This run uses the IHP SG13G2 PDK with a modified .lib file. The gates' delay, capacitance and power values were changed, so the results differ from those of the original IHP SG13G2. The other PDK files (.lef, .gds, wire RC) are unchanged.

[src/rtl/gc_pkg.sv]
// Shared definitions for the GC/N64 line pulse transmitter.
// Holds the symbol codes, the transmit FSM state encoding and the phase
// lengths in microseconds that the pulse timer is scaled from.
package gc_pkg;

  // Line symbol codes as presented on sym_data.
  localparam logic [1:0] SYM_ZERO = 2'b00;
  localparam logic [1:0] SYM_ONE  = 2'b01;
  localparam logic [1:0] SYM_RSVD = 2'b10;
  localparam logic [1:0] SYM_STOP = 2'b11;

  typedef enum logic [1:0] {
    IDLE = 2'd0,
    LOW  = 2'd1,
    HIGH = 2'd2
  } tx_state_e;

  // Phase lengths in microseconds: a data bit is one short and one long
  // phase, totalling one bit period.
  localparam int PH_SHORT_US = 1;
  localparam int PH_LONG_US  = 3;
  localparam int PH_BIT_US   = 4;

endpackage

[src/rtl/gc_sym_fifo.sv]
// Purpose : small symbol queue between the handshake and the line FSM.
// Latency : a pushed entry is visible on pop_dat / empty one edge after the push.
// Backpr. : ready is a registered !full; flush empties the queue on the next edge.
//
// Ports:
//   clk, rst_n        clock, synchronous active-low reset
//   flush             drop all entries (wins over push and pop)
//   push, push_dat    write one entry (ignored when not ready)
//   pop               consume the head entry (ignored when empty)
//   pop_dat           head entry, valid while !empty
//   empty, ready      queue empty / queue can accept
module gc_sym_fifo #(
  parameter int DEPTH = 4,
  parameter int WIDTH = 2
) (
  input  logic             clk,
  input  logic             rst_n,
  input  logic             flush,
  input  logic             push,
  input  logic [WIDTH-1:0] push_dat,
  input  logic             pop,
  output logic [WIDTH-1:0] pop_dat,
  output logic             empty,
  output logic             ready
);

  localparam int AW = $clog2(DEPTH);
  localparam int PW = AW + 1;  // address plus wrap bit

  logic [PW-1:0]    wr_ptr_q, wr_ptr_d;
  logic [PW-1:0]    rd_ptr_q, rd_ptr_d;
  logic             ready_q, ready_d;
  logic             push_ok, pop_ok;
  logic [WIDTH-1:0] mem_q [DEPTH];

  assign empty   = (wr_ptr_q == rd_ptr_q);
  assign ready   = ready_q;
  assign push_ok = push && ready_q && !flush;
  assign pop_ok  = pop && !empty && !flush;
  assign pop_dat = mem_q[rd_ptr_q[AW-1:0]];

  always_comb begin
    wr_ptr_d = wr_ptr_q;
    rd_ptr_d = rd_ptr_q;
    if (flush) begin
      wr_ptr_d = '0;
      rd_ptr_d = '0;
    end else begin
      if (push_ok) wr_ptr_d = wr_ptr_q + PW'(1);
      if (pop_ok)  rd_ptr_d = rd_ptr_q + PW'(1);
    end
    // Full is decoded from the next pointers so ready can come from a flop.
    ready_d = !((wr_ptr_d[AW-1:0] == rd_ptr_d[AW-1:0]) &&
                (wr_ptr_d[AW] != rd_ptr_d[AW]));
  end

  always_ff @(posedge clk) begin
    if (!rst_n) begin
      wr_ptr_q <= '0;
      rd_ptr_q <= '0;
      ready_q  <= 1'b1;
    end else begin
      wr_ptr_q <= wr_ptr_d;
      rd_ptr_q <= rd_ptr_d;
      ready_q  <= ready_d;
    end
  end

  // Storage needs no reset: entries are only read between push and pop.
  always_ff @(posedge clk) begin
    if (push_ok) mem_q[wr_ptr_q[AW-1:0]] <= push_dat;
  end

endmodule

[src/rtl/gc_pulse_tx.sv]
// Purpose : turns queued line symbols into GC/N64 data-line pulses.
// Latency : symbol pushed at edge T into an idle, empty block drives the line low after T+1.
// Backpr. : sym_ready is a registered !full of the symbol queue.
//
// Optional feature macro: GC_PULSE_ABORT_EN adds the abort input, which
// flushes the queue and releases the line on the next edge.
//
// Ports:
//   clk, rst_n             clock, synchronous active-low reset
//   sym_valid, sym_data    symbol offer (00 data 0, 01 data 1, 11 stop, 10 reserved)
//   sym_ready              queue can accept
//   pulse                  line drive, 1 = released/high
//   transmitting           high while a symbol is on the line
//   fifo_empty             queue empty
//   sym_err                sticky, a reserved code was accepted
//   abort                  (GC_PULSE_ABORT_EN only) flush and release
module gc_pulse_tx
  import gc_pkg::*;
#(
  parameter int CLK_PER_US  = 50,
  parameter int FIFO_DEPTH  = 4,
  parameter int STOP_LOW_US = 1
) (
  input  logic       clk,
  input  logic       rst_n,
  input  logic       sym_valid,
  input  logic [1:0] sym_data,
  output logic       sym_ready,
  output logic       pulse,
  output logic       transmitting,
  output logic       fifo_empty,
  output logic       sym_err
`ifdef GC_PULSE_ABORT_EN
  ,
  input  logic       abort
`endif
);

  localparam int CNT_W = $clog2(PH_BIT_US * CLK_PER_US);
  localparam logic [CNT_W-1:0] SHORT_LEN = CNT_W'(PH_SHORT_US * CLK_PER_US);
  localparam logic [CNT_W-1:0] LONG_LEN  = CNT_W'(PH_LONG_US * CLK_PER_US);
  localparam logic [CNT_W-1:0] STOP_LEN  = CNT_W'(STOP_LOW_US * CLK_PER_US);

  tx_state_e        state_q, state_d;
  logic [CNT_W-1:0] cnt_q, cnt_d;
  logic [1:0]       sym_q, sym_d;
  logic             pulse_q, pulse_d;
  logic             tx_q, tx_d;
  logic             err_q, err_d;

  logic             abort_i;
  logic             accept;
  logic             push;
  logic             pop;
  logic [1:0]       head_dat;
  logic             expire;

`ifdef GC_PULSE_ABORT_EN
  assign abort_i = abort;
`else
  assign abort_i = 1'b0;
`endif

  // Reserved codes complete the handshake but never reach the queue.
  assign accept = sym_valid && sym_ready;
  assign push   = accept && (sym_data != SYM_RSVD) && !abort_i;
  assign err_d  = err_q || (accept && (sym_data == SYM_RSVD));
  assign expire = (cnt_q == CNT_W'(1));

  gc_sym_fifo #(
    .DEPTH (FIFO_DEPTH),
    .WIDTH (2)
  ) u_fifo (
    .clk      (clk),
    .rst_n    (rst_n),
    .flush    (abort_i),
    .push     (push),
    .push_dat (sym_data),
    .pop      (pop),
    .pop_dat  (head_dat),
    .empty    (fifo_empty),
    .ready    (sym_ready)
  );

  function automatic logic [CNT_W-1:0] low_len(input logic [1:0] code);
    case (code)
      SYM_ONE:  return SHORT_LEN;
      SYM_STOP: return STOP_LEN;
      default:  return LONG_LEN;
    endcase
  endfunction

  always_comb begin
    state_d = state_q;
    cnt_d   = cnt_q;
    sym_d   = sym_q;
    pulse_d = pulse_q;
    tx_d    = tx_q;
    pop     = 1'b0;

    case (state_q)
      IDLE: begin
        if (!fifo_empty) begin
          pop     = 1'b1;
          sym_d   = head_dat;
          cnt_d   = low_len(head_dat);
          pulse_d = 1'b0;
          tx_d    = 1'b1;
          state_d = LOW;
        end
      end
      LOW: begin
        if (expire) begin
          pulse_d = 1'b1;
          if (sym_q == SYM_STOP) begin
            tx_d    = 1'b0;
            state_d = IDLE;
          end else begin
            cnt_d   = (sym_q == SYM_ONE) ? LONG_LEN : SHORT_LEN;
            state_d = HIGH;
          end
        end else begin
          cnt_d = cnt_q - CNT_W'(1);
        end
      end
      HIGH: begin
        if (expire) begin
          // Chain straight into the next symbol so bits stay one period apart.
          if (!fifo_empty) begin
            pop     = 1'b1;
            sym_d   = head_dat;
            cnt_d   = low_len(head_dat);
            pulse_d = 1'b0;
            state_d = LOW;
          end else begin
            tx_d    = 1'b0;
            state_d = IDLE;
          end
        end else begin
          cnt_d = cnt_q - CNT_W'(1);
        end
      end
      default: begin
        pulse_d = 1'b1;
        tx_d    = 1'b0;
        state_d = IDLE;
      end
    endcase

    if (abort_i) begin
      pop     = 1'b0;
      pulse_d = 1'b1;
      tx_d    = 1'b0;
      state_d = IDLE;
    end
  end

  always_ff @(posedge clk) begin
    if (!rst_n) begin
      state_q <= IDLE;
      cnt_q   <= '0;
      sym_q   <= SYM_ZERO;
      pulse_q <= 1'b1;
      tx_q    <= 1'b0;
      err_q   <= 1'b0;
    end else begin
      state_q <= state_d;
      cnt_q   <= cnt_d;
      sym_q   <= sym_d;
      pulse_q <= pulse_d;
      tx_q    <= tx_d;
      err_q   <= err_d;
    end
  end

  assign pulse        = pulse_q;
  assign transmitting = tx_q;
  assign sym_err      = err_q;

endmodule

[config.mk]
export PLATFORM = ihp-sg13g2
export DESIGN_NAME = gc_pulse_tx
export DESIGN_NICKNAME = d
export VERILOG_FILES = /design/src/rtl/gc_pkg.sv /design/src/rtl/gc_sym_fifo.sv /design/src/rtl/gc_pulse_tx.sv
export SDC_FILE = /design/constraint.sdc
export NUM_CORES = 1
export LEC_CHECK = 0
export BUFFER_PORTS_ARGS = -buffer_cell sg13g2_buf_4
export CAP_MARGIN = 20
export CORE_MARGIN = 25
export CORE_UTILIZATION = 65
export CTS_CLUSTER_DIAMETER = 120
export CTS_CLUSTER_SIZE = 5
export DETAILED_ROUTE_END_ITERATION = 16
export LIB_FILES = /design/modified/sg13g2_stdcell_typ_1p20V_25C.lib
export PLACE_DENSITY = 0.89
export SLEW_MARGIN = 20
export SYNTH_ARGS = -nofsm -noshare
export SYNTH_HDL_FRONTEND = slang
export SYNTH_SLANG_ARGS = --single-unit
[constraint.sdc]
create_clock -name clk -period 2.54 [get_ports clk]
set_clock_uncertainty 0.1 [all_clocks]
set_input_delay 0.127 -clock clk [delete_from_list [all_inputs] [get_ports clk]]
set_output_delay 0.127 -clock clk [all_outputs]
set_load 0.01 [all_outputs]
[ihp-sg13g2_excerpts/config.mk]
# Some lines of ihp-sg13g2/config.mk
# The design's config.mk overrides what is set with ?=.
export DONT_USE_CELLS += \
sg13g2_lgcp_1 \
sg13g2_sighold \
sg13g2_slgcp_1 \
sg13g2_dfrbp_2
export IO_PLACER_V ?= Metal2
export IO_PLACER_H ?= Metal3
export MIN_ROUTING_LAYER    ?= Metal2
export MAX_ROUTING_LAYER    ?= Metal5
[ihp-sg13g2_excerpts/tech.lef]
# Some lines of ihp-sg13g2/lef/sg13g2_tech.lef
LAYER Metal2
  TYPE ROUTING ;
  DIRECTION VERTICAL ;
  PITCH 0.48 ;
  WIDTH 0.20 ;
END Metal2
LAYER Metal3
  TYPE ROUTING ;
  DIRECTION HORIZONTAL ;
  PITCH 0.42 ;
  WIDTH 0.20 ;
END Metal3
LAYER Metal4
  TYPE ROUTING ;
  DIRECTION VERTICAL ;
  PITCH 0.48 ;
  WIDTH 0.20 ;
END Metal4
LAYER Metal5
  TYPE ROUTING ;
  DIRECTION HORIZONTAL ;
  PITCH 0.42 ;
  WIDTH 0.20 ;
END Metal5
# Some lines of ihp-sg13g2/lef/sg13g2_stdcell.lef
SITE CoreSite
  CLASS CORE ;
  SIZE 0.48 BY 3.78 ;
END CoreSite
[ihp-sg13g2_excerpts/setRC.tcl]
# Some lines of ihp-sg13g2/setRC.tcl
# kohm/um and pF/um, for estimates until the routed wires are extracted.
set_layer_rc -layer Metal2 -resistance 2.53519E-03 -capacitance 1.69121E-04
set_layer_rc -layer Metal3 -resistance 1.54329E-03 -capacitance 1.82832E-04
set_layer_rc -layer Metal4 -resistance 6.31424E-04 -capacitance 1.66454E-04
set_layer_rc -layer Metal5 -resistance 6.84051E-04 -capacitance 8.57431E-05
set_wire_rc -signal -resistance 2.07259E-03 -capacitance 1.73072E-04
set_wire_rc -clock -resistance 2.48603E-03 -capacitance 1.44812E-04
[ihp-sg13g2_excerpts/modified/cells.lib]
/* modified .lib (not the original values) */
/* Excerpt of the modified library that the flow read. It holds, for a selection of cell families,
   the type with the most instances after synthesis of the first run. It also covers part of the
   worst setup path after layout of the first run. Some of that path's arcs have their delay table,
   with only the index points near the path's slews and loads. Where several tables fit an arc's
   edges, the slowest sets its delay; tables that set no delay on this path are left out. Further
   tables are examples, with their first few index points only. Everything else is left out. */
/* /design/modified/sg13g2_stdcell_typ_1p20V_25C.lib (modified) */
library (sg13g2_stdcell_typ_1p20V_25C) {
  delay_model : table_lookup;
  capacitive_load_unit (1,pf);
  leakage_power_unit : "1pW";
  time_unit : "1ns";
  voltage_unit : "1V";
  input_threshold_pct_fall : 50;
  input_threshold_pct_rise : 50;
  nom_voltage : 1.2;
  output_threshold_pct_fall : 50;
  output_threshold_pct_rise : 50;
  slew_lower_threshold_pct_fall : 20;
  slew_lower_threshold_pct_rise : 20;
  slew_upper_threshold_pct_fall : 80;
  slew_upper_threshold_pct_rise : 80;
  power_lut_template (POWER_7x7ds1) {
    variable_1 : input_transition_time;
    variable_2 : total_output_net_capacitance;
  }
  lu_table_template (TIMING_DELAY_7x7ds1) {
    variable_1 : input_net_transition;
    variable_2 : total_output_net_capacitance;
  }
  power_lut_template (passive_POWER_7x1ds1) {
    variable_1 : input_transition_time;
  }
  cell (sg13g2_a21oi_1) {
    area : 9.072;
    cell_leakage_power : 138.517;
    pin (Y) {
      direction : "output";
      function : "!((A1*A2)+B1)";
      timing () {
        related_pin : "A1";
        timing_sense : negative_unate;
        timing_type : combinational;
        cell_rise (TIMING_DELAY_7x7ds1) {
          index_1 ("0.0186, 0.0966, 0.174");
          index_2 ("0.001, 0.0234, 0.039");
          values ( \
            "0.0318989, 0.121518, 0.18274", \
            "0.0494005, 0.14359, 0.205101", \
            "0.0589809, 0.162147, 0.224441" \
          );
        }
      }
      internal_power () {
        related_pin : "B1";
        rise_power (POWER_7x7ds1) {
          index_1 ("0.0186, 0.0966");
          index_2 ("0.001, 0.0234, 0.039");
          values ( \
            "0.00343946, 0.0041257, 0.0040624", \
            "0.00334829, 0.00374402, 0.00381768" \
          );
        }
      }
    }
    pin (A1) {
      direction : "input";
      capacitance : 0.00316462;
    }
    pin (A2) {
      direction : "input";
      capacitance : 0.00320196;
    }
    pin (B1) {
      direction : "input";
      capacitance : 0.0030222;
    }
  }
  cell (sg13g2_and2_1) {
    area : 9.072;
    cell_leakage_power : 196.782;
    pin (X) {
      direction : "output";
      function : "(A*B)";
      timing () {
        related_pin : "A";
        timing_sense : positive_unate;
        timing_type : combinational;
        cell_rise (TIMING_DELAY_7x7ds1) {
          index_1 ("0.0186, 0.0966, 0.174");
          index_2 ("0.001, 0.0234");
          values ( \
            "0.0576788, 0.117521", \
            "0.0856839, 0.146373", \
            "0.104062, 0.16547" \
          );
        }
      }
    }
    pin (A) {
      direction : "input";
      capacitance : 0.00320363;
    }
    pin (B) {
      direction : "input";
      capacitance : 0.00319551;
    }
  }
  cell (sg13g2_buf_1) {
    area : 7.2576;
    cell_leakage_power : 81.6346;
    pin (X) {
      direction : "output";
      function : "A";
    }
    pin (A) {
      direction : "input";
      capacitance : 0.0024671;
    }
  }
  cell (sg13g2_buf_4) {
    area : 14.5152;
    pin (X) {
      direction : "output";
      function : "A";
      timing () {
        related_pin : "A";
        timing_sense : positive_unate;
        timing_type : combinational;
        cell_rise (TIMING_DELAY_7x7ds1) {
          index_1 ("0.0186, 0.0966");
          index_2 ("0.001, 0.0936");
          values ( \
            "0.0595247, 0.123036", \
            "0.0945521, 0.159057" \
          );
        }
      }
    }
    pin (A) {
      direction : "input";
      capacitance : 0.00403534;
    }
  }
  cell (sg13g2_dfrbpq_1) {
    area : 48.9888;
    cell_leakage_power : 561.568;
    pin (Q) {
      direction : "output";
      function : "IQ";
      timing () {
        related_pin : "CLK";
        timing_sense : non_unate;
        timing_type : rising_edge;
        cell_rise (TIMING_DELAY_7x7ds1) {
          index_1 ("0.0186, 0.0966, 0.174");
          index_2 ("0.001, 0.0234, 0.039");
          values ( \
            "0.137555, 0.194969, 0.233087", \
            "0.170617, 0.228538, 0.266758", \
            "0.193206, 0.25102, 0.28923" \
          );
        }
      }
    }
    pin (CLK) {
      direction : "input";
      capacitance : 0.0026312;
      internal_power () {
        rise_power (passive_POWER_7x1ds1) {
          index_1 ("0.0186, 0.0966");
          values ( \
            "0.00961072, 0.00927463" \
          );
        }
      }
    }
    pin (D) {
      direction : "input";
      capacitance : 0.00134864;
    }
    pin (RESET_B) {
      direction : "input";
      capacitance : 0.00483233;
    }
    ff (IQ,IQN) {
      clear : "RESET_B'";
      clocked_on : "CLK";
      next_state : "D";
    }
  }
  cell (sg13g2_inv_1) {
    area : 5.4432;
    cell_leakage_power : 67.4134;
    pin (Y) {
      direction : "output";
      function : "!(A)";
      timing () {
        related_pin : "A";
        timing_sense : negative_unate;
        timing_type : combinational;
        cell_rise (TIMING_DELAY_7x7ds1) {
          index_1 ("0.0186, 0.0966");
          index_2 ("0.001, 0.0234, 0.039");
          values ( \
            "0.0170687, 0.0704644, 0.106354", \
            "0.0330617, 0.105725, 0.143044" \
          );
        }
      }
    }
    pin (A) {
      direction : "input";
      capacitance : 0.00278143;
    }
  }
  cell (sg13g2_mux2_1) {
    area : 18.144;
    cell_leakage_power : 275.9;
    pin (X) {
      direction : "output";
      function : "(!S*A0)+(S*A1)";
      timing () {
        related_pin : "A0";
        timing_sense : positive_unate;
        timing_type : combinational;
        cell_rise (TIMING_DELAY_7x7ds1) {
          index_1 ("0.0186, 0.0966, 0.174");
          index_2 ("0.001, 0.0234");
          values ( \
            "0.0466575, 0.0883638", \
            "0.0676308, 0.109534", \
            "0.081903, 0.124333" \
          );
        }
      }
      internal_power () {
        related_pin : "S";
        rise_power (POWER_7x7ds1) {
          index_1 ("0.0186, 0.0966, 0.174");
          index_2 ("0.001, 0.0234, 0.039");
          values ( \
            "0.0104383, 0.010876, 0.0109076", \
            "0.0103332, 0.0107487, 0.0108159", \
            "0.0102974, 0.0106314, 0.0107023" \
          );
        }
      }
    }
    pin (A0) {
      direction : "input";
      capacitance : 0.00289177;
    }
    pin (A1) {
      direction : "input";
      capacitance : 0.00299999;
    }
    pin (S) {
      direction : "input";
      capacitance : 0.00525232;
    }
  }
  cell (sg13g2_nand2_1) {
    area : 7.2576;
    cell_leakage_power : 77.9958;
    pin (Y) {
      direction : "output";
      function : "!(A*B)";
    }
    pin (A) {
      direction : "input";
      capacitance : 0.00308795;
    }
    pin (B) {
      direction : "input";
      capacitance : 0.00318659;
    }
  }
  cell (sg13g2_nand4_1) {
    area : 10.8864;
    pin (Y) {
      direction : "output";
      function : "!(A*B*C*D)";
      timing () {
        related_pin : "C";
        timing_sense : negative_unate;
        timing_type : combinational;
        cell_fall (TIMING_DELAY_7x7ds1) {
          index_1 ("0.0966, 0.174");
          index_2 ("0.001, 0.0234, 0.039, 0.0648");
          values ( \
            "0.11113, 0.304328, 0.434628, 0.649654", \
            "0.130129, 0.33196, 0.462995, 0.678099" \
          );
        }
      }
    }
    pin (A) {
      direction : "input";
      capacitance : 0.003072;
    }
    pin (B) {
      direction : "input";
      capacitance : 0.00322106;
    }
    pin (C) {
      direction : "input";
      capacitance : 0.0032411;
    }
    pin (D) {
      direction : "input";
      capacitance : 0.00320929;
    }
  }
  cell (sg13g2_nor2_1) {
    area : 7.2576;
    cell_leakage_power : 123.556;
    pin (Y) {
      direction : "output";
      function : "!(A+B)";
      timing () {
        related_pin : "A";
        timing_sense : negative_unate;
        timing_type : combinational;
        cell_rise (TIMING_DELAY_7x7ds1) {
          index_1 ("0.0186, 0.0966, 0.174");
          index_2 ("0.001, 0.0234");
          values ( \
            "0.0272661, 0.112396", \
            "0.0426469, 0.132626", \
            "0.0510042, 0.150277" \
          );
        }
      }
    }
    pin (A) {
      direction : "input";
      capacitance : 0.00352719;
    }
    pin (B) {
      direction : "input";
      capacitance : 0.00338611;
    }
  }
  cell (sg13g2_o21ai_1) {
    area : 9.072;
    cell_leakage_power : 98.7792;
    pin (Y) {
      direction : "output";
      function : "!((A1+A2)*B1)";
      timing () {
        related_pin : "A1";
        timing_sense : negative_unate;
        timing_type : combinational;
        cell_rise (TIMING_DELAY_7x7ds1) {
          index_1 ("0.0186, 0.0966");
          index_2 ("0.001, 0.0234");
          values ( \
            "0.062831, 0.210209", \
            "0.0896274, 0.24067" \
          );
        }
      }
    }
    pin (A1) {
      direction : "input";
      capacitance : 0.00438302;
    }
    pin (A2) {
      direction : "input";
      capacitance : 0.00434278;
    }
    pin (B1) {
      direction : "input";
      capacitance : 0.00417252;
    }
  }
  cell (sg13g2_or2_1) {
    area : 9.072;
    cell_leakage_power : 94.2139;
    pin (X) {
      direction : "output";
      function : "(A+B)";
    }
    pin (A) {
      direction : "input";
      capacitance : 0.00286375;
    }
    pin (B) {
      direction : "input";
      capacitance : 0.00266466;
    }
  }
  cell (sg13g2_or4_1) {
    area : 14.5152;
    pin (X) {
      direction : "output";
      function : "(A+B+C+D)";
      timing () {
        related_pin : "D";
        timing_sense : positive_unate;
        timing_type : combinational;
        cell_fall (TIMING_DELAY_7x7ds1) {
          index_1 ("0.0186, 0.0966");
          index_2 ("0.001, 0.0234, 0.039");
          values ( \
            "0.163232, 0.263829, 0.312429", \
            "0.193228, 0.294236, 0.342395" \
          );
        }
      }
    }
    pin (A) {
      direction : "input";
      capacitance : 0.00300191;
    }
    pin (B) {
      direction : "input";
      capacitance : 0.00289669;
    }
    pin (C) {
      direction : "input";
      capacitance : 0.00285869;
    }
    pin (D) {
      direction : "input";
      capacitance : 0.00276346;
    }
  }
  cell (sg13g2_tiehi) {
    area : 7.2576;
    cell_leakage_power : 46.4529;
    pin (L_HI) {
      direction : "output";
      function : "1";
    }
  }
  cell (sg13g2_xnor2_1) {
    area : 14.5152;
    cell_leakage_power : 149.971;
    pin (Y) {
      direction : "output";
      function : "!(A^B)";
    }
    pin (A) {
      direction : "input";
      capacitance : 0.0075332;
    }
    pin (B) {
      direction : "input";
      capacitance : 0.00681834;
    }
  }
  cell (sg13g2_xor2_1) {
    area : 14.5152;
    pin (X) {
      direction : "output";
      function : "(A^B)";
      timing () {
        related_pin : "B";
        timing_sense : positive_unate;
        timing_type : combinational;
        when : "!A";
        cell_rise (TIMING_DELAY_7x7ds1) {
          index_1 ("0.174, 0.3294, 0.6408");
          index_2 ("0.001, 0.0234");
          values ( \
            "0.117271, 0.237548", \
            "0.146192, 0.266764", \
            "0.186881, 0.309838" \
          );
        }
      }
      timing () {
        related_pin : "B";
        timing_sense : non_unate;
        timing_type : combinational;
        cell_rise (TIMING_DELAY_7x7ds1) {
          index_1 ("0.174, 0.3294, 0.6408");
          index_2 ("0.001, 0.0234");
          values ( \
            "0.0844246, 0.223047", \
            "0.101303, 0.267189", \
            "0.119154, 0.336876" \
          );
        }
      }
    }
    pin (A) {
      direction : "input";
      capacitance : 0.00769866;
    }
    pin (B) {
      direction : "input";
      capacitance : 0.00688172;
    }
  }
}
# results with the modified .lib
# Yosys cells after proc, flatten, opt, wreduce, memory -nomap -nowiden
# Memories as Yosys holds them, arrays and structs flattened. A register that Yosys moved wholly into a read port is not among the register bits.
# Cells that the tools add are included.
[op_classes]
add_sub_neg = 3
eq_ne = 18
n_mux = 34
reduce_logical = 18
[op_table]
columns = ["cell", "n"]
rows = [
  ["$mux W8", 6],
  ["$pmux W8 S3", 1],
  ["$mux W2", 7],
  ["$mux W1", 13],
  ["$ne A2 B2 Y1 const B", 6],
  ["$eq A2 B2 Y1 const B", 4],
  ["$eq A8 B1 Y1 const B", 1],
  ["$sub A8 B1 Y8 const B", 1],
  ["$add A3 B1 Y3 const B", 2],
  ["$eq A2 B1 Y1 const B", 3],
  ["$logic_and A1 B1 Y1", 6],
  ["$mux W3", 2],
  ["$pmux W1 S3", 2],
  ["$pmux W2 S3", 1],
  ["$reduce_and A2 Y1", 3],
  ["$reduce_and A5 Y1", 1],
  ["$pmux W2 S2", 1],
  ["$eq A3 B3 Y1", 1],
  ["$ne A3 B3 Y1 const B", 1],
  ["$reduce_and A3 Y1", 1],
  ["$reduce_bool A3 Y1", 1],
  ["$eq A2 B2 Y1", 1],
  ["$logic_not A1 Y1", 2],
  ["$logic_not A2 Y1", 1],
  ["other kinds (5)", 5],
]
[word_totals]
regBits = 22
ram_bits = 8
inputBits = 5
out_inout_bits = 5
wordCells = 83
n_memories = 1
[mem_list]
columns = ["name", "depth", "word_bits", "rd", "rd_ports_with_merged_regs", "wr", "line", "source"]
rows = [
  ["u_fifo.mem_q", 4, 2, 1, 1, 1, "gc_sym_fifo.sv:34", "logic [WIDTH-1:0] mem_q [DEPTH];"],
]

# Longest topological paths before layout
# Gate-level depths: netlist of the first run.
[logic_depth]
depth_word = 9
mapped_depth = 8
depth_no_buf = 7

# By module
# From an unflattened synthesis of the first run, not the netlist that was laid out.
[hier_totals]
cells_unflattened = 241
area_unflattened_um2 = 3721.3
[by_module_without_submodules]
columns = ["module", "n_inst", "cells_each", "area_per_inst_um2", "seq_area_each_um2"]
rows = [
  ["gc_pulse_tx", 1, 145, 2046.6, 734.8],
  ["gc_sym_fifo", 1, 96, 1674.7, 734.8],
]

# Worst setup path after synthesis of the first run
# Ideal clock, no wire load.
[synth_timing]
path_kind = "reg-to-reg"
from = "register cnt_q[2]"
to = "register u_fifo.ready_q, in the netlist u_fifo.ready"
setup_time_ps = 111
t_arrival_ps = 1197
required_time_ps = 2329
slack_ps = 1133
stages_incl_launch_ff = 9
path_buffers = 2
synth_period_minus_slack_ps = 1407
path_cell_list = "dfrbpq_1 buf_16 nor3_2 nand4_1 a221oi_1 buf_4 nand3_1 xnor2_1 or4_1"
[synth_between]
elab_chain_len = 8
word_cells_on_any_way = 9
cone_classes = "eq/ne: 3; mux: 3; reduce/logical: 3"
[synth_rtl]
columns = ["item", "line", "source"]
rows = [
  ["from (decl)", "gc_pulse_tx.sv:45", "logic [CNT_W-1:0] cnt_q, cnt_d;"],
  ["from (signal assigned)", "gc_pulse_tx.sv:168", "cnt_q <= cnt_d;"],
  ["$eq A8 B1 Y1 *", "gc_pulse_tx.sv:68", "assign expire = (cnt_q == CNT_W'(1));"],
  ["$mux W1 *", "gc_pulse_tx.sv:127", "if (expire) begin"],
  ["$pmux W1 S2 *", "gc_pulse_tx.sv:101", "case (state_q)"],
  ["$logic_and A1 B1 Y1 *", "gc_sym_fifo.sv:39", "assign pop_ok = pop && !empty && !flush;"],
  ["$mux W3 *", "gc_sym_fifo.sv:50", "if (pop_ok) rd_ptr_d = rd_ptr_q + PW'(1);"],
  ["$eq A2 B2 Y1 or $ne A1 B1 Y1 (tied branches)", "gc_sym_fifo.sv:53, gc_sym_fifo.sv:54", ""],
  ["$logic_and A1 B1 Y1 *", "gc_sym_fifo.sv:53", "ready_d = !((wr_ptr_d[AW-1:0] == rd_ptr_d[AW-1:0]) &&"],
  ["$logic_not A1 Y1 *", "gc_sym_fifo.sv:53", ""],
  ["to (signal assigned)", "gc_sym_fifo.sv:65", "ready_q <= ready_d;"],
  ["to (decl)", "gc_sym_fifo.sv:32", "logic ready_q, ready_d;"],
]
# Mark *: on every way between the ends. The rest lies on a longest branch, timed or not.
# A chain may end at the register's enable or synchronous reset.

# Worst setup path after layout of the first run
[layout_timing]
from = "input port sym_data[0]"
to = "register u_fifo.ready_q, in the netlist u_fifo.ready"
[layout_between]
elab_chain_len = 7
word_cells_on_any_way = 8
cone_classes = "eq/ne: 3; mux: 1; reduce/logical: 4"
[layout_rtl]
columns = ["item", "line", "source"]
rows = [
  ["from (decl)", "gc_pulse_tx.sv:27", "input logic [1:0] sym_data,"],
  ["$ne A2 B2 Y1 *", "gc_pulse_tx.sv:66", "assign push = accept && (sym_data != SYM_RSVD) && !abort_i;"],
  ["$logic_and A1 B1 Y1 *", "gc_pulse_tx.sv:66", ""],
  ["$logic_and A1 B1 Y1 *", "gc_sym_fifo.sv:38", "assign push_ok = push && ready_q && !flush;"],
  ["$mux W3 *", "gc_sym_fifo.sv:49", "if (push_ok) wr_ptr_d = wr_ptr_q + PW'(1);"],
  ["$eq A2 B2 Y1 or $ne A1 B1 Y1 (tied branches)", "gc_sym_fifo.sv:53, gc_sym_fifo.sv:54", ""],
  ["$logic_and A1 B1 Y1 *", "gc_sym_fifo.sv:53", ""],
  ["$logic_not A1 Y1 *", "gc_sym_fifo.sv:53", ""],
]
# Marked as above.

# The excerpt's cells in the synthesized netlist of the first run
[synth_cells_by_type]
columns = ["lib_cell", "n", "total_area_um2"]
rows = [
  ["dfrbpq_1", 30, 1469.7],
  ["a21oi_1", 21, 190.5],
  ["nor2_1", 21, 152.4],
  ["nand2_1", 19, 137.9],
  ["o21ai_1", 18, 163.3],
  ["mux2_1", 10, 181.4],
  ["xnor2_1", 8, 116.1],
  ["xor2_1", 7, 101.6],
  ["buf_1", 6, 43.5],
  ["inv_1", 6, 32.7],
  ["and2_1", 5, 45.4],
  ["or2_1", 3, 27.2],
  ["or4_1", 2, 29.0],
  ["nand4_1", 2, 21.8],
  ["buf_4", 1, 14.5],
  ["tiehi", 1, 7.3],
  ["other types (18)", 56, 725.7],
  ["total", 216, 3460.0],
]

# Cell delays on the worst setup path of the routed design of the first run
# With extracted wires. A load is pins plus wire; the timer also models wire resistance, so a delay can differ from the table's value at that load.
[layout_path_start]
path_kind = "input-to-reg"
port_arrival_ns = 0.1270
[layout_arcs]
columns = ["lib_cell", "arc", "edge_in_out", "input_wire_delay_ns", "input_transition_ns", "fanout", "output_load_pF", "arc_delay_ns", "out_arrival_ns"]
rows = [
  ["dlygate4sd3_1", "A to X", "rise to rise", 0.0000, 0.0001, 1, 0.0049, 0.2930, 0.4200],
  ["buf_4", "A to X", "rise to rise", 0.0000, 0.0344, 5, 0.0299, 0.0864, 0.5065],
  ["nand2b_1", "A_N to Y", "rise to rise", 0.0001, 0.0382, 5, 0.0241, 0.1355, 0.6420],
  ["nand4_1", "C to Y", "rise to fall", 0.0003, 0.1152, 3, 0.0314, 0.3776, 1.0199],
  ["xor2_1", "B to X", "fall to rise", 0.0005, 0.3878, 2, 0.0166, 0.2272, 1.2476],
  ["xor2_1", "B to X", "rise to rise", 0.0001, 0.1790, 1, 0.0085, 0.1585, 1.4063],
  ["xnor2_1", "B to Y", "rise to fall", 0.0001, 0.0917, 1, 0.0031, 0.0697, 1.4761],
  ["or4_1", "D to X", "fall to fall", 0.0000, 0.0507, 1, 0.0016, 0.1784, 1.6545],
]
[layout_path_end]
t_arrival_ns = 1.6545
required_time_ns = 2.5100
slack_ns = 0.8555

# results with the modified .lib
==> out/metrics.csv, run 1 <==
stage,metric,value,unit
sta,post-route clock period utilization,0.6632,
routing,Vias,1700,
clock_tree,post-CTS sizing,0,
floorplan,Initial Util,0.7016,
power_and_ir_drop,clock share of power,0.132,
final_layout,register area,1470,um^2
logic_synthesis,Post-Synthesis Cells,216,
final_layout,post-layout net count,271,
floorplan,die area,15120,um^2
floorplan,num tapcells,0,
sta,setup_tns,0,ns
setup_path,worst path required time,2.51,ns
hold_path,Hold Path Stages,4,
place,HPWL after detailed placement,4.369,mm
clock_tree,Root Driver,buf_4,
setup_path,worst-path cell chain,dlygate4sd3_1 > buf_4 > nand2b_1 > nand4_1 > xor2_1 > xor2_1 > xnor2_1 > or4_1,
global_routing,initial antenna violation count,0,
sta,RSZ-0062 raised after global routing,false,
setup_path,Max stage delay on crit path,0.38,ns
logic_synthesis,Synth cell types,34,
routing,Final ANT Viol Nets,0,
setup_path,cell mode on critical path,xor2_1,
setup_path,critical path launch point type,input pin,
logic_synthesis,mapped cell area,3460,um^2
power_and_ir_drop,P per Cell Area,473.5,nW/um^2
final_layout,# fillers,213,
power_and_ir_drop,Max IR drop VDD,3.622,mV
clock_tree,H-tree depth,3,
floorplan,num ports,10,
clock_tree,number of CTS-inserted buffers,9,
place,dpl cells,252,
logic_synthesis,sequential fraction of the synthesis area,0.4248,
power_and_ir_drop,NetSw,0.0006118,W
power_and_ir_drop,Net Sw Frac,0.3335,
final_layout,Ant. Diodes,0,
setup_path,Reg2Reg Depth,7,
sta,Worst-Margin Slew,0.3878,ns
clock_tree,CTS sink count,30,
routing,DRC,0,
sta,Slew HR,0.8453,
routing,drt wl/cell,22.51,um
final_layout,Area Growth Syn to Fin,11.96,%
sta,max-fanout violation count,0,
sta,clock period minus worst slack,1.685,ns
setup_path,Arrival @ worst endpoint,1.65,ns
power_and_ir_drop,Pint,0.001223,W
final_layout,Multi-input gate area,1753,um^2
final_layout,final non-filler cell total,266,
sta,fmax,593.6,MHz
global_routing,first-pass GRT wire length,10.01,mm
setup_path,Slowest cell on crit path,nand4_1,
logic_synthesis,YS warnings,1,
place,# port buffers,9,
final_layout,layout cell share with drive strength beyond 1,0.07519,
setup_path,WS Path Type,in2reg,
global_routing,GRT Residual Overflow,0,
setup_path,worst-path fanout max,5,
hold_path,Worst Hold Class,in2reg,
global_routing,vias in the first global route,1687,
floorplan,Die Wd,123.0,um
routing,DR iter-0 viols,94,
power_and_ir_drop,P_leak,79.95,nW
clock_tree,worst-case clock buffer depth,2,
setup_path,Levels on crit path,8,
run,Max Cap Viol,0,
sta,setup violators final,0,
setup_path,Setup crit end kind,flip-flop,
routing,TritonRoute pass-1 iters,4,
clock_tree,worst skew pair latency,0.18,ns
floorplan,CORE AREA,4932,um^2
power_and_ir_drop,Logic pwr share,0.426,
global_routing,largest net degree at the start of global routing,9,
routing,via/cell ratio,6.391,
setup_path,"Largest delay share family, worst path",simple AND/OR/NAND/NOR gates,
sta,final hold vios,0,
logic_synthesis,mean post-synth cell area,16.02,um^2
setup_path,"Buf+Inv Stages, Crit Path",2,
place,GP Congestion,0.4767,
clock_tree,CTS tree,built,
sta,max-slew violation count,0,
logic_synthesis,Yosys reg bits,30,
global_routing,gr usage total,0.05786,
floorplan,Rows,18,
clock_tree,Worst-path clk slew,0.03,ns
routing,Total Wirelength,5.988,mm
floorplan,Chip Height,123.0,um
power_and_ir_drop,power share of the sequential group,0.442,
run_status,status,completed,
logic_synthesis,dominant synthesized flop cell,dfrbpq_1,
==> worst min-delay path: cells and delay by family <==
kind | cells | cell delay, ns
AND/OR/NAND/NOR | 2 | 0.12
buffers and inverters | 1 | 0.05
AO/OA/AOI/OAI | 1 | 0.06
==> layout by cell type, fill, tap and decap left out, types with 10 or more instances in the layout <==
master / synthesis / final
buf_1: 6 / 10
mux2_1: 10 / 10
nand2b_1: 10 / 10
nand2_1: 19 / 19
dfrbpq_1: 30 / 30
nand3_1: 10 / 10
nor2_1: 21 / 21
a21oi_1: 21 / 21
o21ai_1: 18 / 18
buf_4: 1 / 18
tiehi: 1 / 30
==> final timing paths <==
path,slack [ns],startpoint,endpoint
setup / recovery,0.86,sym_data[0],u_fifo.ready
hold / removal,0.09,sym_valid,sym_err
setup reg to reg,0.96,cnt_q[3],u_fifo.ready
hold reg to reg,0.13,sym_err,sym_err
==> flip-flops by register name, summed over array words and instances, names as in the netlist <==
| name | flops |
|---|---|
| u_fifo.ready | 1 |
| u_fifo.wr_ptr_q | 3 |
| u_fifo.mem_q | 8 |
| state_q | 2 |
| cnt_q | 8 |
| transmitting | 1 |
| sym_err | 1 |
| pulse | 1 |
| u_fifo.rd_ptr_q | 3 |
| sym_q | 2 |
==> routing by layer <==
metal | wire length, um | track usage
Metal2 | 2941 | 0.1399
Metal3 | 2736 | 0.09625
Metal4 | 311 | 0
Metal5 | 0 | 0
==> cells in the mapped netlist, drive strengths merged, types with 3 or more instances <==
master  number  area share
nor2b        3      0.0079
or2          3      0.0079
buf         12       0.055
mux2        10       0.052
a21o         4       0.015
nand2       19       0.040
and4         3       0.013
inv          7       0.012
xnor2        8       0.034
a21oi       21       0.055
and2         5       0.013
nand2b      10       0.026
dfrbpq      30        0.42
nor3         9       0.026
xor2         7       0.029
o21ai       18       0.047
nor2        21       0.044
nand3       10       0.026
a221oi       4       0.017
==> through the flow <==
stage,hold WS [ns],area [um^2],setup slack (ns),power (W),util
finish,0.09255,3874,0.8555,0.001834,0.7855
global route,0.07860,3874,0.8138,0.001943,0.7855
floorplan,0.1139,3671,1.133,0.001457,-
CTS,0.08072,3874,0.9355,0.001825,0.7855
detailed placement,0.1269,3683,1.002,0.001567,0.7469
global placement,0.1246,3683,1.043,0.001549,0.7469
==> power groups by stage <==
stage          clock network [W]  logic [W]  registers [W]
2_1_floorplan                  0   0.000673       0.000784
3_3_place_gp                   0   0.000742       0.000807
3_5_place_dp                   0   0.000756       0.000812
4_1_cts                 0.000248   0.000769       0.000807
5_1_grt                 0.000270   0.000848       0.000825
6_report                0.000242   0.000782       0.000810
==> final cells by class <==
| class | count | share of cell area |
|---|---|---|
| clock inverters | 2 | 0.002810 |
| tie cells | 30 | 0.05621 |
| inverters | 7 | 0.01030 |
| multi-input cells | 166 | 0.4525 |
| flip-flops and latches | 30 | 0.3794 |
| repair buffers | 22 | 0.06511 |
| clock buffers | 9 | 0.03372 |
==> cell families after synthesis <==
| kind of cell | Yosys count | synth area share |
|---|---|---|
| buffers and inverters | 19 | 0.06660 |
| DFF | 30 | 0.4248 |
| AOI/OAI and AO/OA | 48 | 0.1369 |
| other | 1 | 0.002098 |
| xor gates and xnor gates | 15 | 0.06293 |
| muxes | 12 | 0.07446 |
| and+or+nand+nor | 91 | 0.2323 |
==> what timing repair did <==
action,4_1_cts,5_1_grt
hold buffers,3,0
setup buffers,0,0
setup endpoints to repair,0,0
hold endpoints to repair,9,0
Power figures use the tool's default switching activity.
==> run 2: changes to the inputs <==
--- a/config.mk
+++ b/config.mk
@@ -8,12 +8,12 @@
 export BUFFER_PORTS_ARGS = -buffer_cell sg13g2_buf_4
 export CAP_MARGIN = 20
 export CORE_MARGIN = 25
-export CORE_UTILIZATION = 65
+export CORE_UTILIZATION = 61
 export CTS_CLUSTER_DIAMETER = 120
 export CTS_CLUSTER_SIZE = 5
 export DETAILED_ROUTE_END_ITERATION = 16
 export LIB_FILES = /design/modified/sg13g2_stdcell_typ_1p20V_25C.lib
-export PLACE_DENSITY = 0.89
+export PLACE_DENSITY = 0.84
 export SLEW_MARGIN = 20
 export SYNTH_ARGS = -nofsm -noshare
 export SYNTH_HDL_FRONTEND = slang
==> constraint.sdc (replaced) <==
create_clock -name clk -period 1.8 [get_ports clk]
set_clock_uncertainty 0.1 [all_clocks]
set_input_delay 0.09 -clock clk [delete_from_list [all_inputs] [get_ports clk]]
set_output_delay 0.09 -clock clk [all_outputs]
set_load 0.01 [all_outputs]
# results with the modified .lib
==> out/metrics.csv, run 2 (same netlist as run 1, synthesis figures left out) <==
stage,metric,value,unit,change
place,Area after DPL,3705,um^2,+0.59%
setup_path,Arrival @ worst endpoint,1.50,ns,-0.15 ns
floorplan,CORE AREA,5343,um^2,+8.4%
global_routing,grt peak-use layer,Metal2,,
place,GP Congestion,0.4634,,-2.8%
global_routing,vias in the first global route,1621,,-3.9%
setup_path,Reg-to-Reg Start,cnt_q[3],,
run_status,status,completed,,
setup_path,worst path required time,1.77,ns,-0.74 ns
sta,setup violators final,0,,unchanged
floorplan,Die Wd,125.3,um,+1.9%
place,# port buffers,9,,unchanged
global_routing,Metal4 Track Usage GR,0.003548,,+0.003548
setup_path,WS Path Type,reg2reg,,
sta,max-slew violation count,0,,unchanged
clock_tree,CTS sink count,30,,unchanged
clock_tree,worst-case clock buffer depth,2,,unchanged
floorplan,Chip Height,125.3,um,+1.9%
routing,via/cell ratio,6.086,,-4.8%
routing,DRC,0,,unchanged
global_routing,largest net degree at the start of global routing,9,,unchanged
routing,Total Wirelength,5.750,mm,-4.0%
final_layout,post-layout net count,274,,+1.1%
clock_tree,post-CTS sizing,0,,unchanged
clock_tree,Worst-path clk slew,0.03,ns,about the same
final_layout,Ant. Diodes,0,,unchanged
floorplan,die area,15700,um^2,+3.9%
final_layout,Area Growth Syn to Fin,12.59,%,
global_routing,initial antenna violation count,0,,unchanged
floorplan,num ports,10,,unchanged
hold_path,Hold Crit Start,sym_valid,,
clock_tree,H-tree depth,3,,unchanged
place,HPWL after detailed placement,4.385,mm,+0.36%
final_layout,# fillers,249,,+17%
hold_path,Worst Hold Class,in2reg,,
global_routing,gr usage total,0.05585,,-0.002008
sta,setup_tns,0,ns,unchanged
setup_path,Setup crit end kind,flip-flop,,
final_layout,final non-filler cell total,269,,+1.1%
clock_tree,number of CTS-inserted buffers,9,,unchanged
floorplan,Initial Util,0.6475,,-0.05408
global_routing,Metal3 Track Usage GR,0.07557,,-0.02068
clock_tree,Post-CTS Setup Bufs,0,,unchanged
setup_path,worst-path fanout max,8,,+3
global_routing,GRT Metal2 Usage,0.1543,,+0.01443
sta,post-route clock period utilization,0.8506,,
power_and_ir_drop,Max IR drop VDD,7.330,mV,+100%
final_layout,layout cell share with drive strength beyond 1,0.07435,,-0.0008385
clock_tree,CTS tree,built,,
floorplan,num tapcells,0,,unchanged
routing,drt wl/cell,21.38,um,-5.0%
final_layout,"commonest cells after routing, fill and taps aside","30 x dfrbpq_1, 30 x tiehi, 21 x nor2_1, 21 x a21oi_1, 19 x nand2_1",,
global_routing,GRT Residual Overflow,0,,unchanged
clock_tree,worst skew pair latency,0.18,ns,about the same
routing,TritonRoute pass-1 iters,4,,unchanged
sta,clock period minus worst slack,1.531,ns,
sta,Worst-Margin Slew,0.3340,ns,-0.05379 ns
run,Max Cap Viol,0,,unchanged
power_and_ir_drop,total power draw,0.002553,W,+39%
final_layout,final core utilization,0.7290,,-0.05647
power_and_ir_drop,P_leak,97.91,nW,+22%
sta,Slew HR,0.8668,,+0.02145
final_layout,final instance area,3896,um^2,+0.56%
floorplan,Rows,19,,+1
power_and_ir_drop,P per Cell Area,655.5,nW/um^2,+38%
place,dpl cells,255,,+1.2%
routing,DR iter-0 viols,87,,-7.4%
clock_tree,Root Driver,buf_4,,
sta,final hold vios,0,,unchanged
setup_path,critical path launch point type,flip-flop,,
routing,Vias,1637,,-3.7%
routing,Final ANT Viol Nets,0,,unchanged
sta,RSZ-0062 raised after global routing,false,,
global_routing,first-pass GRT wire length,9.986,mm,-0.22%
sta,max-fanout violation count,0,,unchanged
setup_path,worst setup path start,cnt_q[3],,
sta,fmax,653.1,MHz,
[run 2: worst max-delay path, cell delays in order, from the launching register on]
cell      delay [ns]
dfrbpq_1        0.19
nor3_2          0.13
nand4_1         0.25
a221oi_1        0.15
buf_1           0.18
xor2_1          0.13
a221oi_1        0.07
or4_1           0.24
[run 2: final timing paths]
| path | end | slack (ns) | depth (start not counted) |
|---|---|---|---|
| hold reg to reg | sym_err | 0.13 | 2 |
| setup reg to reg | u_fifo.ready | 0.27 | 7 |
| setup / recovery | u_fifo.ready | 0.27 | 7 |
| hold / removal | sym_err | 0.07 | 4 |
[run 2: area by class of cell]
class	count	area, um^2	share of cell area
inverters	7	39.92	0.01025
clock inverters	2	10.89	0.002795
clock buffers	9	130.6	0.03354
flip-flops and latches	30	1470	0.3773
multi-input cells	166	1753	0.4499
repair buffers	25	274.0	0.07033
tie cells	30	217.7	0.05589
[run 2: per-stage QoR]
step	worst slack [ns]	hold WS [ns]
global route	0.1860	0.07212
global placement	0.3748	0.1264
finish	0.2688	0.07342
detailed placement	0.2908	0.1299
CTS	0.2803	0.06408
floorplan	0.3926	0.07689
[run 2: layer usage]
layer   vias up  wire length (um)  part of all wire
Metal5        -                 0                 0
Metal2      705              3132              0.54
Metal4        0               443             0.077
Metal1      856                 -                 -
Metal3       76              2174              0.38
[run 2: timing repair]
item                                    CTS  global route
endpoints found under the hold margin    14             0
endpoints found under the setup margin    0             0
hold buffers                              3             0
[run 2: power by group]
group	total, W	internal, W	switching, W
Clock	0.000331	0.000180	0.000151
Combinational	0.00108	0.000537	0.000545
Sequential	0.00114	0.00101	0.000128
